`config.mk`:
```
export PLATFORM = ihp-sg13g2
export DESIGN_NAME = spi_reg_bank
export DESIGN_NICKNAME = d
export VERILOG_FILES = /design/src/rtl/spi_reg_bank.sv
export SDC_FILE = /design/constraint.sdc
export NUM_CORES = 1
export LEC_CHECK = 0
export CORE_MARGIN = 24
export CORE_UTILIZATION = 50
export CTS_CLUSTER_DIAMETER = 60
export DETAILED_ROUTE_END_ITERATION = 8
export DONT_BUFFER_PORTS = 1
export GPL_ROUTABILITY_DRIVEN = 0
export PLACE_DENSITY = 0.69
export SLEW_MARGIN = 40
export SYNTH_ARGS = -nofsm -noshare
export SYNTH_HDL_FRONTEND = slang
export SYNTH_SLANG_ARGS = --single-unit
```
`constraint.sdc`:
```
create_clock -name clk -period 1.9 [get_ports clk]
set_input_delay 0.19 -clock clk [delete_from_list [all_inputs] [get_ports clk]]
set_output_delay 0.19 -clock clk [all_outputs]
set_load 0.01 [all_outputs]
```
`src/rtl/spi_reg_bank.sv`:
```
// Mode-0 SPI slave register bank with all SPI pins oversampled into clk.
// Optional read-back path enabled by defining SPI_REG_READBACK_EN.
module spi_reg_bank #(
  parameter int              DATA_W      = 8,
  parameter int              ADDR_W      = 7,
  parameter int              NUM_REGS    = 5,
  parameter int              SYNC_STAGES = 2,
  parameter logic [DATA_W-1:0] RESET_VAL = '0
) (
  input  logic                         clk,
  input  logic                         rst,
  input  logic                         sclk,
  input  logic                         cs_n,
  input  logic                         copi,
  output logic                         cipo,
  output logic [NUM_REGS*DATA_W-1:0]   regs,
  output logic [NUM_REGS-1:0]          wr_strobe,
  output logic                         frame_err
);

  localparam int FRAME_W = 1 + ADDR_W + DATA_W;
  localparam int CNT_W   = $clog2(FRAME_W + 2);
  localparam int FLUSH   = SYNC_STAGES + 1;
  localparam int FL_W    = $clog2(FLUSH + 1);
  localparam logic [ADDR_W:0] NUM_REGS_W = (ADDR_W + 1)'(NUM_REGS);

  typedef enum logic [1:0] {ST_IDLE, ST_SHIFT, ST_COMMIT} state_t;

  logic [SYNC_STAGES-1:0] sclk_sync_reg, cs_sync_reg, copi_sync_reg;
  logic                   sclk_d_reg, cs_d_reg;
  logic [FL_W-1:0]        flush_cnt_reg;
  logic                   armed_reg;
  logic                   sclk_s, cs_s, copi_s;
  logic                   sclk_rise, cs_fall, cs_rise;

  state_t                 state_reg, state_next;
  logic                   clear_en, shift_en, commit_en;
  logic [CNT_W-1:0]       bit_cnt_reg;
  logic [FRAME_W-1:0]     rx_shift_reg;
  logic                   rx_rw;
  logic [ADDR_W-1:0]      rx_addr;
  logic [DATA_W-1:0]      rx_data;
  logic                   frame_ok, wr_hit;
  logic [NUM_REGS-1:0]    wr_sel;
  logic [NUM_REGS-1:0]    wr_strobe_reg;
  logic                   frame_err_reg;
  logic [DATA_W-1:0]      reg_word [NUM_REGS];

  always_ff @(posedge clk or posedge rst) begin
    if (rst) begin
      sclk_sync_reg <= '0;
      cs_sync_reg   <= '1;
      copi_sync_reg <= '0;
      sclk_d_reg    <= 1'b0;
      cs_d_reg      <= 1'b1;
    end else begin
      sclk_sync_reg <= {sclk_sync_reg[SYNC_STAGES-2:0], sclk};
      cs_sync_reg   <= {cs_sync_reg[SYNC_STAGES-2:0], cs_n};
      copi_sync_reg <= {copi_sync_reg[SYNC_STAGES-2:0], copi};
      sclk_d_reg    <= sclk_sync_reg[SYNC_STAGES-1];
      cs_d_reg      <= cs_sync_reg[SYNC_STAGES-1];
    end
  end

  assign sclk_s = sclk_sync_reg[SYNC_STAGES-1];
  assign cs_s   = cs_sync_reg[SYNC_STAGES-1];
  assign copi_s = copi_sync_reg[SYNC_STAGES-1];

  // A chip select already low at reset release must not look like a new frame:
  // cs_fall is only honoured after cs_n has been seen high past the flush.
  always_ff @(posedge clk or posedge rst) begin
    if (rst) begin
      flush_cnt_reg <= '0;
      armed_reg     <= 1'b0;
    end else begin
      if (flush_cnt_reg != FL_W'(FLUSH))
        flush_cnt_reg <= flush_cnt_reg + 1'b1;
      armed_reg <= armed_reg | ((flush_cnt_reg == FL_W'(FLUSH)) & cs_s & cs_d_reg);
    end
  end

  assign sclk_rise = sclk_s & ~sclk_d_reg;
  assign cs_fall   = armed_reg & cs_d_reg & ~cs_s;
  assign cs_rise   = cs_s & ~cs_d_reg;

  always_ff @(posedge clk or posedge rst) begin
    if (rst) state_reg <= ST_IDLE;
    else     state_reg <= state_next;
  end

  always_comb begin
    state_next = state_reg;
    case (state_reg)
      ST_IDLE:   if (cs_fall) state_next = ST_SHIFT;
      ST_SHIFT:  if (cs_rise) state_next = ST_COMMIT;
      ST_COMMIT: state_next = ST_IDLE;
      default:   state_next = ST_IDLE;
    endcase
  end

`ifdef SPI_REG_READBACK_EN
  logic sclk_fall, fall_en;
  assign sclk_fall = ~sclk_s & sclk_d_reg;
`endif

  always_comb begin
    clear_en  = (state_reg == ST_IDLE) & cs_fall;
    shift_en  = (state_reg == ST_SHIFT) & sclk_rise & ~cs_rise;
    commit_en = (state_reg == ST_COMMIT);
`ifdef SPI_REG_READBACK_EN
    fall_en   = (state_reg == ST_SHIFT) & sclk_fall & ~cs_rise;
`endif
  end

  always_ff @(posedge clk or posedge rst) begin
    if (rst) begin
      bit_cnt_reg  <= '0;
      rx_shift_reg <= '0;
    end else if (clear_en) begin
      bit_cnt_reg  <= '0;
      rx_shift_reg <= '0;
    end else if (shift_en) begin
      rx_shift_reg <= {rx_shift_reg[FRAME_W-2:0], copi_s};
      if (bit_cnt_reg != CNT_W'(FRAME_W + 1))
        bit_cnt_reg <= bit_cnt_reg + 1'b1;
    end
  end

  assign rx_rw    = rx_shift_reg[FRAME_W-1];
  assign rx_addr  = rx_shift_reg[FRAME_W-2 -: ADDR_W];
  assign rx_data  = rx_shift_reg[DATA_W-1:0];
  assign frame_ok = (bit_cnt_reg == CNT_W'(FRAME_W));
  assign wr_hit   = commit_en & frame_ok & rx_rw & ({1'b0, rx_addr} < NUM_REGS_W);

  generate
    for (genvar gi = 0; gi < NUM_REGS; gi++) begin : g_reg
      logic [DATA_W-1:0] value_reg;

      assign wr_sel[gi] = wr_hit & (rx_addr == ADDR_W'(gi));

      always_ff @(posedge clk or posedge rst) begin
        if (rst)             value_reg <= RESET_VAL;
        else if (wr_sel[gi]) value_reg <= rx_data;
      end

      assign reg_word[gi]                 = value_reg;
      assign regs[gi*DATA_W +: DATA_W]    = value_reg;
    end
  endgenerate

  // Strobe and frame error are registered so they line up with the register update.
  always_ff @(posedge clk or posedge rst) begin
    if (rst) begin
      wr_strobe_reg <= '0;
      frame_err_reg <= 1'b0;
    end else begin
      wr_strobe_reg <= wr_sel;
      frame_err_reg <= commit_en & ~frame_ok;
    end
  end

  assign wr_strobe = wr_strobe_reg;
  assign frame_err = frame_err_reg;

`ifdef SPI_REG_READBACK_EN
  logic [ADDR_W:0]   hdr;
  logic              load_en;
  logic [DATA_W-1:0] rd_word;
  logic [DATA_W-1:0] tx_shift_reg;
  logic              rd_active_reg;
  logic              cipo_reg;

  // Header completes on the rise that shifts in the last address bit.
  assign hdr     = {rx_shift_reg[ADDR_W-1:0], copi_s};
  assign load_en = shift_en & (bit_cnt_reg == CNT_W'(ADDR_W));

  always_comb begin
    rd_word = '0;
    for (int i = 0; i < NUM_REGS; i++)
      if (hdr[ADDR_W-1:0] == ADDR_W'(i)) rd_word = reg_word[i];
  end

  always_ff @(posedge clk or posedge rst) begin
    if (rst) begin
      tx_shift_reg  <= '0;
      rd_active_reg <= 1'b0;
      cipo_reg      <= 1'b0;
    end else if (state_next != ST_SHIFT || clear_en) begin
      rd_active_reg <= 1'b0;
      cipo_reg      <= 1'b0;
    end else if (load_en) begin
      tx_shift_reg  <= rd_word;
      rd_active_reg <= ~hdr[ADDR_W];
    end else if (fall_en && rd_active_reg) begin
      cipo_reg     <= tx_shift_reg[DATA_W-1];
      tx_shift_reg <= {tx_shift_reg[DATA_W-2:0], 1'b0};
    end
  end

  assign cipo = cipo_reg;
`else
  assign cipo = 1'b0;
`endif

endmodule

```
==> results of run 1 <==
==> metal layers <==
metal,up-vias,track usage,part of all wire
Metal3,10,0.0939,0.49
Metal5,-,0,0
Metal4,0,0,0.0041
Metal1,982,-,-
Metal2,836,0.128,0.50
==> cell usage after synthesis, types with 4 or more instances <==
cell type | number | area (sq um)
inv_1 | 9 | 49.0
buf_4 | 5 | 72.6
a21oi_1 | 20 | 181
nor2b_1 | 5 | 45.4
nor2_1 | 4 | 29.0
nand4_1 | 6 | 65.3
buf_1 | 4 | 29.0
nor3_1 | 9 | 81.6
nand2b_1 | 4 | 36.3
mux2_1 | 40 | 726
nand2_1 | 34 | 247
dfrbpq_1 | 80 | 3920
==> final timing paths <==
path / start / end / cells past startpoint
setup / recovery: rx_shift_reg[10] / g_reg[2].value_reg[7] / 5
hold / removal: rst / copi_sync_reg[0] / 1
setup reg to reg: rx_shift_reg[10] / g_reg[2].value_reg[7] / 5
hold reg to reg: cs_sync_reg[0] / cs_sync_reg[1] / 0
max in group asynchronous: rst / g_reg[2].value_reg[7] / 4
min in group clk: cs_sync_reg[0] / cs_sync_reg[1] / 0
==> power groups by stage <==
stage	sequential (mW)	clock, mW	combinational (mW)
floorplan	2.35	0	0.0619
global placement	2.36	0	0.0823
detailed placement	2.36	0	0.0840
CTS	2.33	1.05	0.0881
global route	2.34	1.13	0.0968
finish	2.33	1.03	0.0870
==> worst max-delay path: stages (launching register included) <==
cell      delay [ns]
dfrbpq_1        0.21
or3_1           0.17
nor4_2          0.20
nand4_1         0.30
buf_2           0.20
mux2_1          0.14
==> per-stage QoR <==
| step | instance area [sq um] | hold WS (ns) | power (mW) |
|---|---|---|---|
| finish | 6290 | 0.0781 | 3.45 |
| global route | 6290 | 0.0587 | 3.56 |
| CTS | 6290 | 0.0736 | 3.48 |
| detailed placement | 5850 | 0.185 | 2.44 |
| global placement | 5850 | 0.185 | 2.44 |
| floorplan | 5780 | 0.184 | 2.41 |
==> logic make-up (layout without fill, tap and decap cells) <==
| family | after synthesis | count (layout) | share of synthesized area |
|---|---|---|---|
| compound gates | 23 | 23 | 0.0361 |
| xor+xnor | 1 | 1 | 0.00251 |
| buf+inv | 21 | 56 | 0.0307 |
| flops | 80 | 80 | 0.678 |
| mux | 40 | 40 | 0.126 |
| other cells | 1 | 1 | 0.00126 |
| simple gates | 80 | 80 | 0.126 |
==> area by class of cell <==
type / instances / area, sq um
Fill cell: 535 / 4680
Sequential cell: 80 / 3920
Multi-Input combinational cell: 144 / 1680
Clock buffer: 17 / 392
Timing Repair Buffer: 30 / 249
Inverter: 9 / 49.0
Tie cell: 1 / 7.26
==> what timing repair did <==
action                                 CTS  global route
gates resized for setup                  0             0
endpoints found under the hold margin    3             0
hold buffers                             3             0
==> run metrics, run 1 <==
fmax 747 MHz; Tcrit/Tclk final 0.704; via/cell ratio 6.51; Tap Count 0; Max H-tree Level 4; Metal4 wire len 37 um; Synth Register Bits 80; fin. max-slew vios 0; mapped cell area 0.00578 sq mm; WS Path Type reg -> reg; Critical Path Start Type register; Mapped Cells 246; Fin Setup TNS 0 ns; Int Power 2.97 mW; syn_nets 251; DRT Wirelength 9.12 mm; Reg power frac 0.676; Tmin final 1.34 ns; Ys Warns 1; first-pass GRT wire length 14.0 mm; WL per Instance 32.5 um; worst path arrival time 1.55 ns; FF-to-FF setup slack 0.56 ns; ANT cells 0; Peak VDD IR 0.00360 V; WL Metal2 4.59 mm; Core Util, Final 0.574; dpl cells 261; Worst Path Max Fanout 6; Worst-Skew Late Latency 0.33 ns; P_sw 481 uW; GR Util All Layers 0.0546; Core Area 0.0110 sq mm; Seq/Total Area, Yosys 0.678; Sw Share 0.139; Overflow after GRT 0; Pleak 335 nW; initial antenna violation count 0; failing checks fanout limit; max-cap check violation count 0; unrepaired setup endpoints after global routing no; Worst-path clk slew 0.03 ns; Layout Cells excl Fill 281; Worst Skew 0.00342 ns; most common cell after layout, fill and taps aside dfrbpq_1; Starting Density 0.527; count of final setup violators 0; DR iter-0 viols 67; postcts setup bufs 0; worst hold-check path type in -> async; ANT nets after route 0; die width 156 um; max-fanout violation count 1; Final Hold Viols 0; Core Rows 27; worst slew pin tran 0.514 ns; pin count of the biggest net entering global routing 17; commonest cells after routing, fill and taps aside 80 x dfrbpq_1, 40 x mux2_1, 34 x nand2_1, 25 x buf_1, 20 x a21oi_1; via count 1828; Worst setup EP type register; max reg flops 40; First-pass DRT Iterations 4; Die Area 0.0242 sq mm; clock buffer depth 2; syn avg cell area 23.5 sq um; Clock power frac 0.299; CTS Sinks 80; CTS tree done; # IOs 52; pre-CTS WS 0.582 ns; total CTS buffers 17; combinational share of power 0.025; nets@finish 288; layout cell share with drive strength beyond 1 0.0819; synthesis-to-layout area growth 8.85%; slew margin rel. 0.795; die height 156 um; slack of the critical path 0.562 ns; count of cell types in the netlist 29; Final HPWL DP 6.84 mm; number of global-route vias before repair 1995; predominant post-synthesis flop cell dfrbpq_1; CP Data Required Time 2.11 ns; IO Port Bufs 0; DRC 0; Metal3 wire len 4.49 mm; status finished with violations; pwr dens 549 mW/mm^2; clk root buf buf_4
Note: power is estimated with default switching activity, not from simulation.
==> run 2: changes to the inputs <==
==> constraint.sdc (replaced) <==
create_clock -name clk -period 1.35 [get_ports clk]
set_input_delay 0.135 -clock clk [delete_from_list [all_inputs] [get_ports clk]]
set_output_delay 0.135 -clock clk [all_outputs]
set_load 0.01 [all_outputs]
==> run 2 against run 1 <==
Fmax grew 9.5%. Sequential cell count is the same. Highest routed layer unchanged. Count of clock-buffer cells in the layout is the same. Clock skew grew 0.0013 ns. Final area grew 1.5%. The flow still finishes with violations (fanout limit). Critical endpoint is now g_reg[3].value_reg[2]. Sequential power grew 41%. Largest power group unchanged.
==> run metrics, run 2 (synthesis results as in run 1) <==
status finished with violations; failing checks fanout limit; Fin Setup TNS 0 ns (unchanged); number of global-route vias before repair 1995 (unchanged); die width 156 um (unchanged); Worst Skew 0.00473 ns (+0.00131 ns); CTS Sinks 80 (unchanged); FF-to-FF setup slack 0.13 ns (-0.43 ns); WL per Instance 31.1 um (-4.4%); Worst-path clk slew 0.03 ns (about the same); Worst-Skew Late Latency 0.33 ns (about the same); fmax 818 MHz (+9.5%); GR Util All Layers 0.0540 (-0.000579); area occupied by multi-input gates 0.00168 sq mm (unchanged); crit path to g_reg[3].value_reg[2]; Filler cells 519 (-3.0%); clock buffer depth 2 (unchanged); Core Area 0.0110 sq mm (unchanged); Final Cell Area 0.00639 sq mm (+1.5%); Die Area 0.0242 sq mm (unchanged); max-cap check violation count 0 (unchanged); unrepaired setup endpoints after global routing no; synthesis-to-layout area growth 10.5%; via count 1889 (+3.3%); max reg flops 40 (unchanged); DRT Wirelength 9.04 mm (-0.96%); Worst setup EP type register; slew margin rel. 0.901 (+0.107); Critical Path Start Type register; nets@finish 298 (+3.5%); Placed Area 0.00591 sq mm (+0.93%); worst path arrival time 1.43 ns (-0.12 ns); CP startpoint rx_shift_reg[11]; Max H-tree Level 4 (unchanged); max-fanout violation count 1 (unchanged); Peak VDD IR 0.00782 V (+120%); pwr dens 760 mW/mm^2 (+39%); reg2reg end g_reg[3].value_reg[2]; First-pass DRT Iterations 4 (unchanged); ANT nets after route 0 (unchanged); count of final setup violators 0 (unchanged); RR Startpoint rx_shift_reg[11]; Worst Path Max Fanout 6 (unchanged); pre-CTS WS 0.0358 ns (-0.546 ns); DR iter-0 viols 83 (+24%); Reg2Reg Depth 5 (unchanged); total CTS buffers 17 (unchanged); layout cell share with drive strength beyond 1 0.103 (+0.0212); most common cell after layout, fill and taps aside dfrbpq_1; Tmin final 1.22 ns (-0.116 ns); worst slew pin tran 0.247 ns (-0.267 ns); FF+latch area 0.00392 sq mm (unchanged); worst hold slack 0.193 ns (+0.115 ns); CTS tree done; fin. max-slew vios 0 (unchanged); Pleak 331 nW (-1.1%); first-pass GRT wire length 14.2 mm (+0.98%); DRC 0 (unchanged); Final Hold Viols 0 (unchanged); Overflow after GRT 0 (unchanged); commonest cells after routing, fill and taps aside 80 x dfrbpq_1, 40 x mux2_1, 34 x nand2_1, 28 x buf_1, 20 x a21oi_1; Tap Count 0 (unchanged); pin count of the biggest net entering global routing 17 (unchanged); Starting Density 0.527 (unchanged); clk root buf buf_4; slack of the critical path 0.128 ns (-0.434 ns); Final Power 4.86 mW (+41%); worst hold-check path type reg -> reg; IO Port Bufs 0 (unchanged); # IOs 52 (unchanged); Tcrit/Tclk final 0.905 (+0.201); initial antenna violation count 0 (unchanged); WS Path Type reg -> reg; CP Data Required Time 1.56 ns (-0.55 ns); die height 156 um (unchanged); Core Rows 27 (unchanged); Final HPWL DP 6.87 mm (+0.44%); via/cell ratio 6.49 (-0.21%); ANT cells 0 (unchanged)
==> run 2: cell count changes in the layout (fill, tap and decap cells not counted), sizes merged <==
| cell | delta |
|---|---|
| buf | +9 |
| dlygate4sd3 | +1 |
==> run 2: power breakdown <==
part	internal, mW	total, mW	switching [mW]
sequential	3.25	3.28	0.0362
clock	0.891	1.45	0.554
combinational	0.0492	0.126	0.0769
==> run 2: worst max-delay path, cell delays in order (launching register included) <==
cell	delay (ns)
dfrbpq_1	0.21
nor4_1	0.16
and3_2	0.21
nand4_1	0.18
buf_2	0.19
mux2_1	0.16
==> run 2: metal layers <==
layer / vias up / part of all wire / track usage / wire, um
Metal5: - / 0 / 0 / 0
Metal4: 0 / 0.015 / 0 / 136
Metal3: 30 / 0.49 / 0.0889 / 4390
Metal2: 856 / 0.50 / 0.132 / 4510
Metal1: 1003 / - / - / -
==> run 2: layout make-up <==
cell class / count / area share
repair buffers: 40 / 0.0534
flip-flops and latches: 80 / 0.613
tie cells: 1 / 0.00114
clock buffers: 17 / 0.0613
inverters: 9 / 0.00795
multi-input cells: 144 / 0.263
==> run 2: worst min path at each step <==
| stage | from | end | slack (ns) | depth (start not counted) |
|---|---|---|---|---|
| 6_report | cs_sync_reg[0] | cs_sync_reg[1] | 0.19 | 0 |
| 5_1_grt | sclk | sclk_sync_reg[0] | 0.16 | 1 |
| 4_1_cts | copi | copi_sync_reg[0] | 0.18 | 1 |
| 3_5_place_dp | copi | copi_sync_reg[0] | 0.17 | 0 |
| 3_3_place_gp | copi | copi_sync_reg[0] | 0.17 | 0 |
| 2_1_floorplan | copi | copi_sync_reg[0] | 0.17 | 0 |
==> run 2: repair_timing <==
action | in CTS | in global routing
gates resized for setup | 0 | 0
setup buffers | 0 | 3
hold endpoints to repair | 7 | 0
setup endpoints to repair | 0 | 6
hold buffers | 4 | 0
==> run 2: metrics by stage <==
stage | utilization | instances
finish | 0.582 | 291
CTS | 0.580 | 288
detailed placement | 0.538 | 267
global route | 0.582 | 291
global placement | 0.538 | 267
floorplan | - | 246
==> run 3: changes to the inputs <==
--- a/config.mk
+++ b/config.mk
@@ -6,12 +6,12 @@
 export NUM_CORES = 1
 export LEC_CHECK = 0
 export CORE_MARGIN = 24
-export CORE_UTILIZATION = 50
+export CORE_UTILIZATION = 30
 export CTS_CLUSTER_DIAMETER = 60
 export DETAILED_ROUTE_END_ITERATION = 8
 export DONT_BUFFER_PORTS = 1
 export GPL_ROUTABILITY_DRIVEN = 0
-export PLACE_DENSITY = 0.69
+export PLACE_DENSITY = 0.49
 export SLEW_MARGIN = 40
 export SYNTH_ARGS = -nofsm -noshare
 export SYNTH_HDL_FRONTEND = slang
==> run 3 against run 2 <==
The run still ends with fanout limit unresolved. Die area rose by 44%. Non-clock buffer count decreased by 4. Core utilization fell by 23 points. Critical path depth unchanged. Critical path type unchanged. Critical endpoint is now g_reg[1].value_reg[1]. Largest power group unchanged.
==> run metrics, run 3 (synthesis results as in run 1) <==
first-pass GRT wire length 15.6 mm (+10%); pre-CTS WS 0.0817 ns (+0.0459 ns); pwr dens 883 mW/mm^2 (+16%); Metal4 wire len 82 um (-40%); nets@finish 294 (-1.3%); ANT cells 0 (unchanged); slew margin rel. 0.880 (-0.0213); Tmin final 1.22 ns (-0.00216 ns); Int Power 5.07 mW (+21%); Reg2Reg Depth 5 (unchanged); slack of the critical path 0.130 ns (+0.00216 ns); most common cell after layout, fill and taps aside dfrbpq_1; unrepaired setup endpoints after global routing no; WL Metal2 5.00 mm (+11%); fmax 820 MHz (+0.18%); max-cap check violation count 0 (unchanged); P_sw 861 uW (+29%); DR iter-0 viols 96 (+16%); initial antenna violation count 0 (unchanged); Reg power frac 0.554 (-0.122); commonest cells after routing, fill and taps aside 80 x dfrbpq_1, 40 x mux2_1, 34 x nand2_1, 24 x buf_1, 20 x a21oi_1; via/cell ratio 6.55 (+0.96%); worst hold-check path type in -> async; Critical Path Start Type register; status finished with violations; CTS Sinks 80 (unchanged); Pleak 809 nW (+140%); # IOs 52 (unchanged); CTS tree done; via count 1881 (-0.42%); CP Data Required Time 1.52 ns (-0.04 ns); Tcrit/Tclk final 0.904 (-0.00160); DRC 0 (unchanged); WS Path Type reg -> reg; WL per Instance 36.3 um (+17%); Worst-Skew Late Latency 0.29 ns (-0.04 ns); ANT nets after route 0 (unchanged); worst slew pin tran 0.300 ns (+0.0534 ns); Worst Path Max Fanout 6 (unchanged); Metal3 wire len 5.35 mm (+22%); Sw Share 0.145 (+0.00768); synthesis-to-layout area growth 16.1%; number of global-route vias before repair 2046 (+2.6%); max-fanout violation count 1 (unchanged); die width 187 um (+20%); Worst setup EP type register; count of final setup violators 0 (unchanged); Max H-tree Level 4 (unchanged); max reg flops 40 (unchanged); die height 187 um (+20%); clk root buf buf_8; FF-to-FF setup slack 0.13 ns (about the same); total CTS buffers 17 (unchanged); fin. max-slew vios 0 (unchanged); combinational share of power 0.022 (-0.004); Tap Count 0 (unchanged); Final HPWL DP 7.73 mm (+13%); layout cell share with drive strength beyond 1 0.108 (+0.00492); Final Hold Viols 0 (unchanged); GR Util All Layers 0.0429 (-0.0111); clock buffer depth 2 (unchanged); Die Area 0.0349 sq mm (+44%); Core Rows 36 (+33%); Starting Density 0.306 (-0.221); Overflow after GRT 0 (unchanged); Core Area 0.0189 sq mm (+72%); DRT Wirelength 10.4 mm (+15%); Worst-path clk slew 0.03 ns (about the same); First-pass DRT Iterations 4 (unchanged); IO Port Bufs 0 (unchanged); worst path arrival time 1.39 ns (-0.04 ns); Clock power frac 0.424 (+0.126); Worst Skew 0.00669 ns (+0.00196 ns); failing checks fanout limit; Fin Setup TNS 0 ns (unchanged); Peak VDD IR 0.00788 V (+0.88%); pin count of the biggest net entering global routing 17 (unchanged)
==> run 3: layout make-up <==
type                       instances  area, sq um
fill                            1136        12200
clock buffer                      17          749
timing repair buffer              36          310
tie                                1         7.26
sequential                        80         3920
multi-input combinational        144         1680
inverter                           9         50.8
==> run 3: metal layers <==
layer,up-vias,GRT usage,share of wire
Metal1,994,-,-
Metal4,0,0,0.0079
Metal5,-,0,0
Metal2,865,0.0977,0.48
Metal3,22,0.0760,0.51
==> run 3: what timing repair did <==
| item | 4_1_cts | 5_1_grt |
|---|---|---|
| endpoints found under the setup margin | 0 | 3 |
| endpoints found under the hold margin | 3 | 0 |
| gates resized for setup | 0 | 1 |
| hold buffers | 3 | 0 |
| setup buffers | 0 | 0 |
==> run 3: final timing paths <==
| kind | startpoint | to |
|---|---|---|
| worst max-delay path | rx_shift_reg[10] | g_reg[1].value_reg[1] |
| worst min-delay path | rst | g_reg[4].value_reg[1] |
| worst max register to register | rx_shift_reg[10] | g_reg[1].value_reg[1] |
| worst min register to register | cs_sync_reg[0] | cs_sync_reg[1] |
| max in group asynchronous | rst | frame_err |
| min in group clk | cs_sync_reg[0] | cs_sync_reg[1] |
==> run 3: worst max-delay path, cell delays in order (launching register included) <==
cell and delay [ns]:
dfrbpq_1 0.20, or3_1 0.17, nor4_2 0.19, nand4_1 0.20, buf_2 0.18, mux2_1 0.15
==> run 3: power by group through the flow <==
stage               sequential (mW)  clock, mW  combinational [mW]
finish                         3.29       2.51               0.130
global placement               3.32          0               0.123
CTS                            3.29       2.55               0.131
global route                   3.29       2.64               0.147
floorplan                      3.31          0              0.0872
detailed placement             3.32          0               0.124
==> run 3: metrics by stage <==
stage	total power [mW]	hold WS (ns)	util	area [sq um]	cells
finish	5.93	0.0333	0.356	6720	287
global route	6.08	0.0279	0.356	6720	287
CTS	5.97	0.0370	0.356	6710	287
detailed placement	3.44	0.168	0.313	5910	267
global placement	3.44	0.168	0.313	5910	267
floorplan	3.39	0.167	-	5780	246
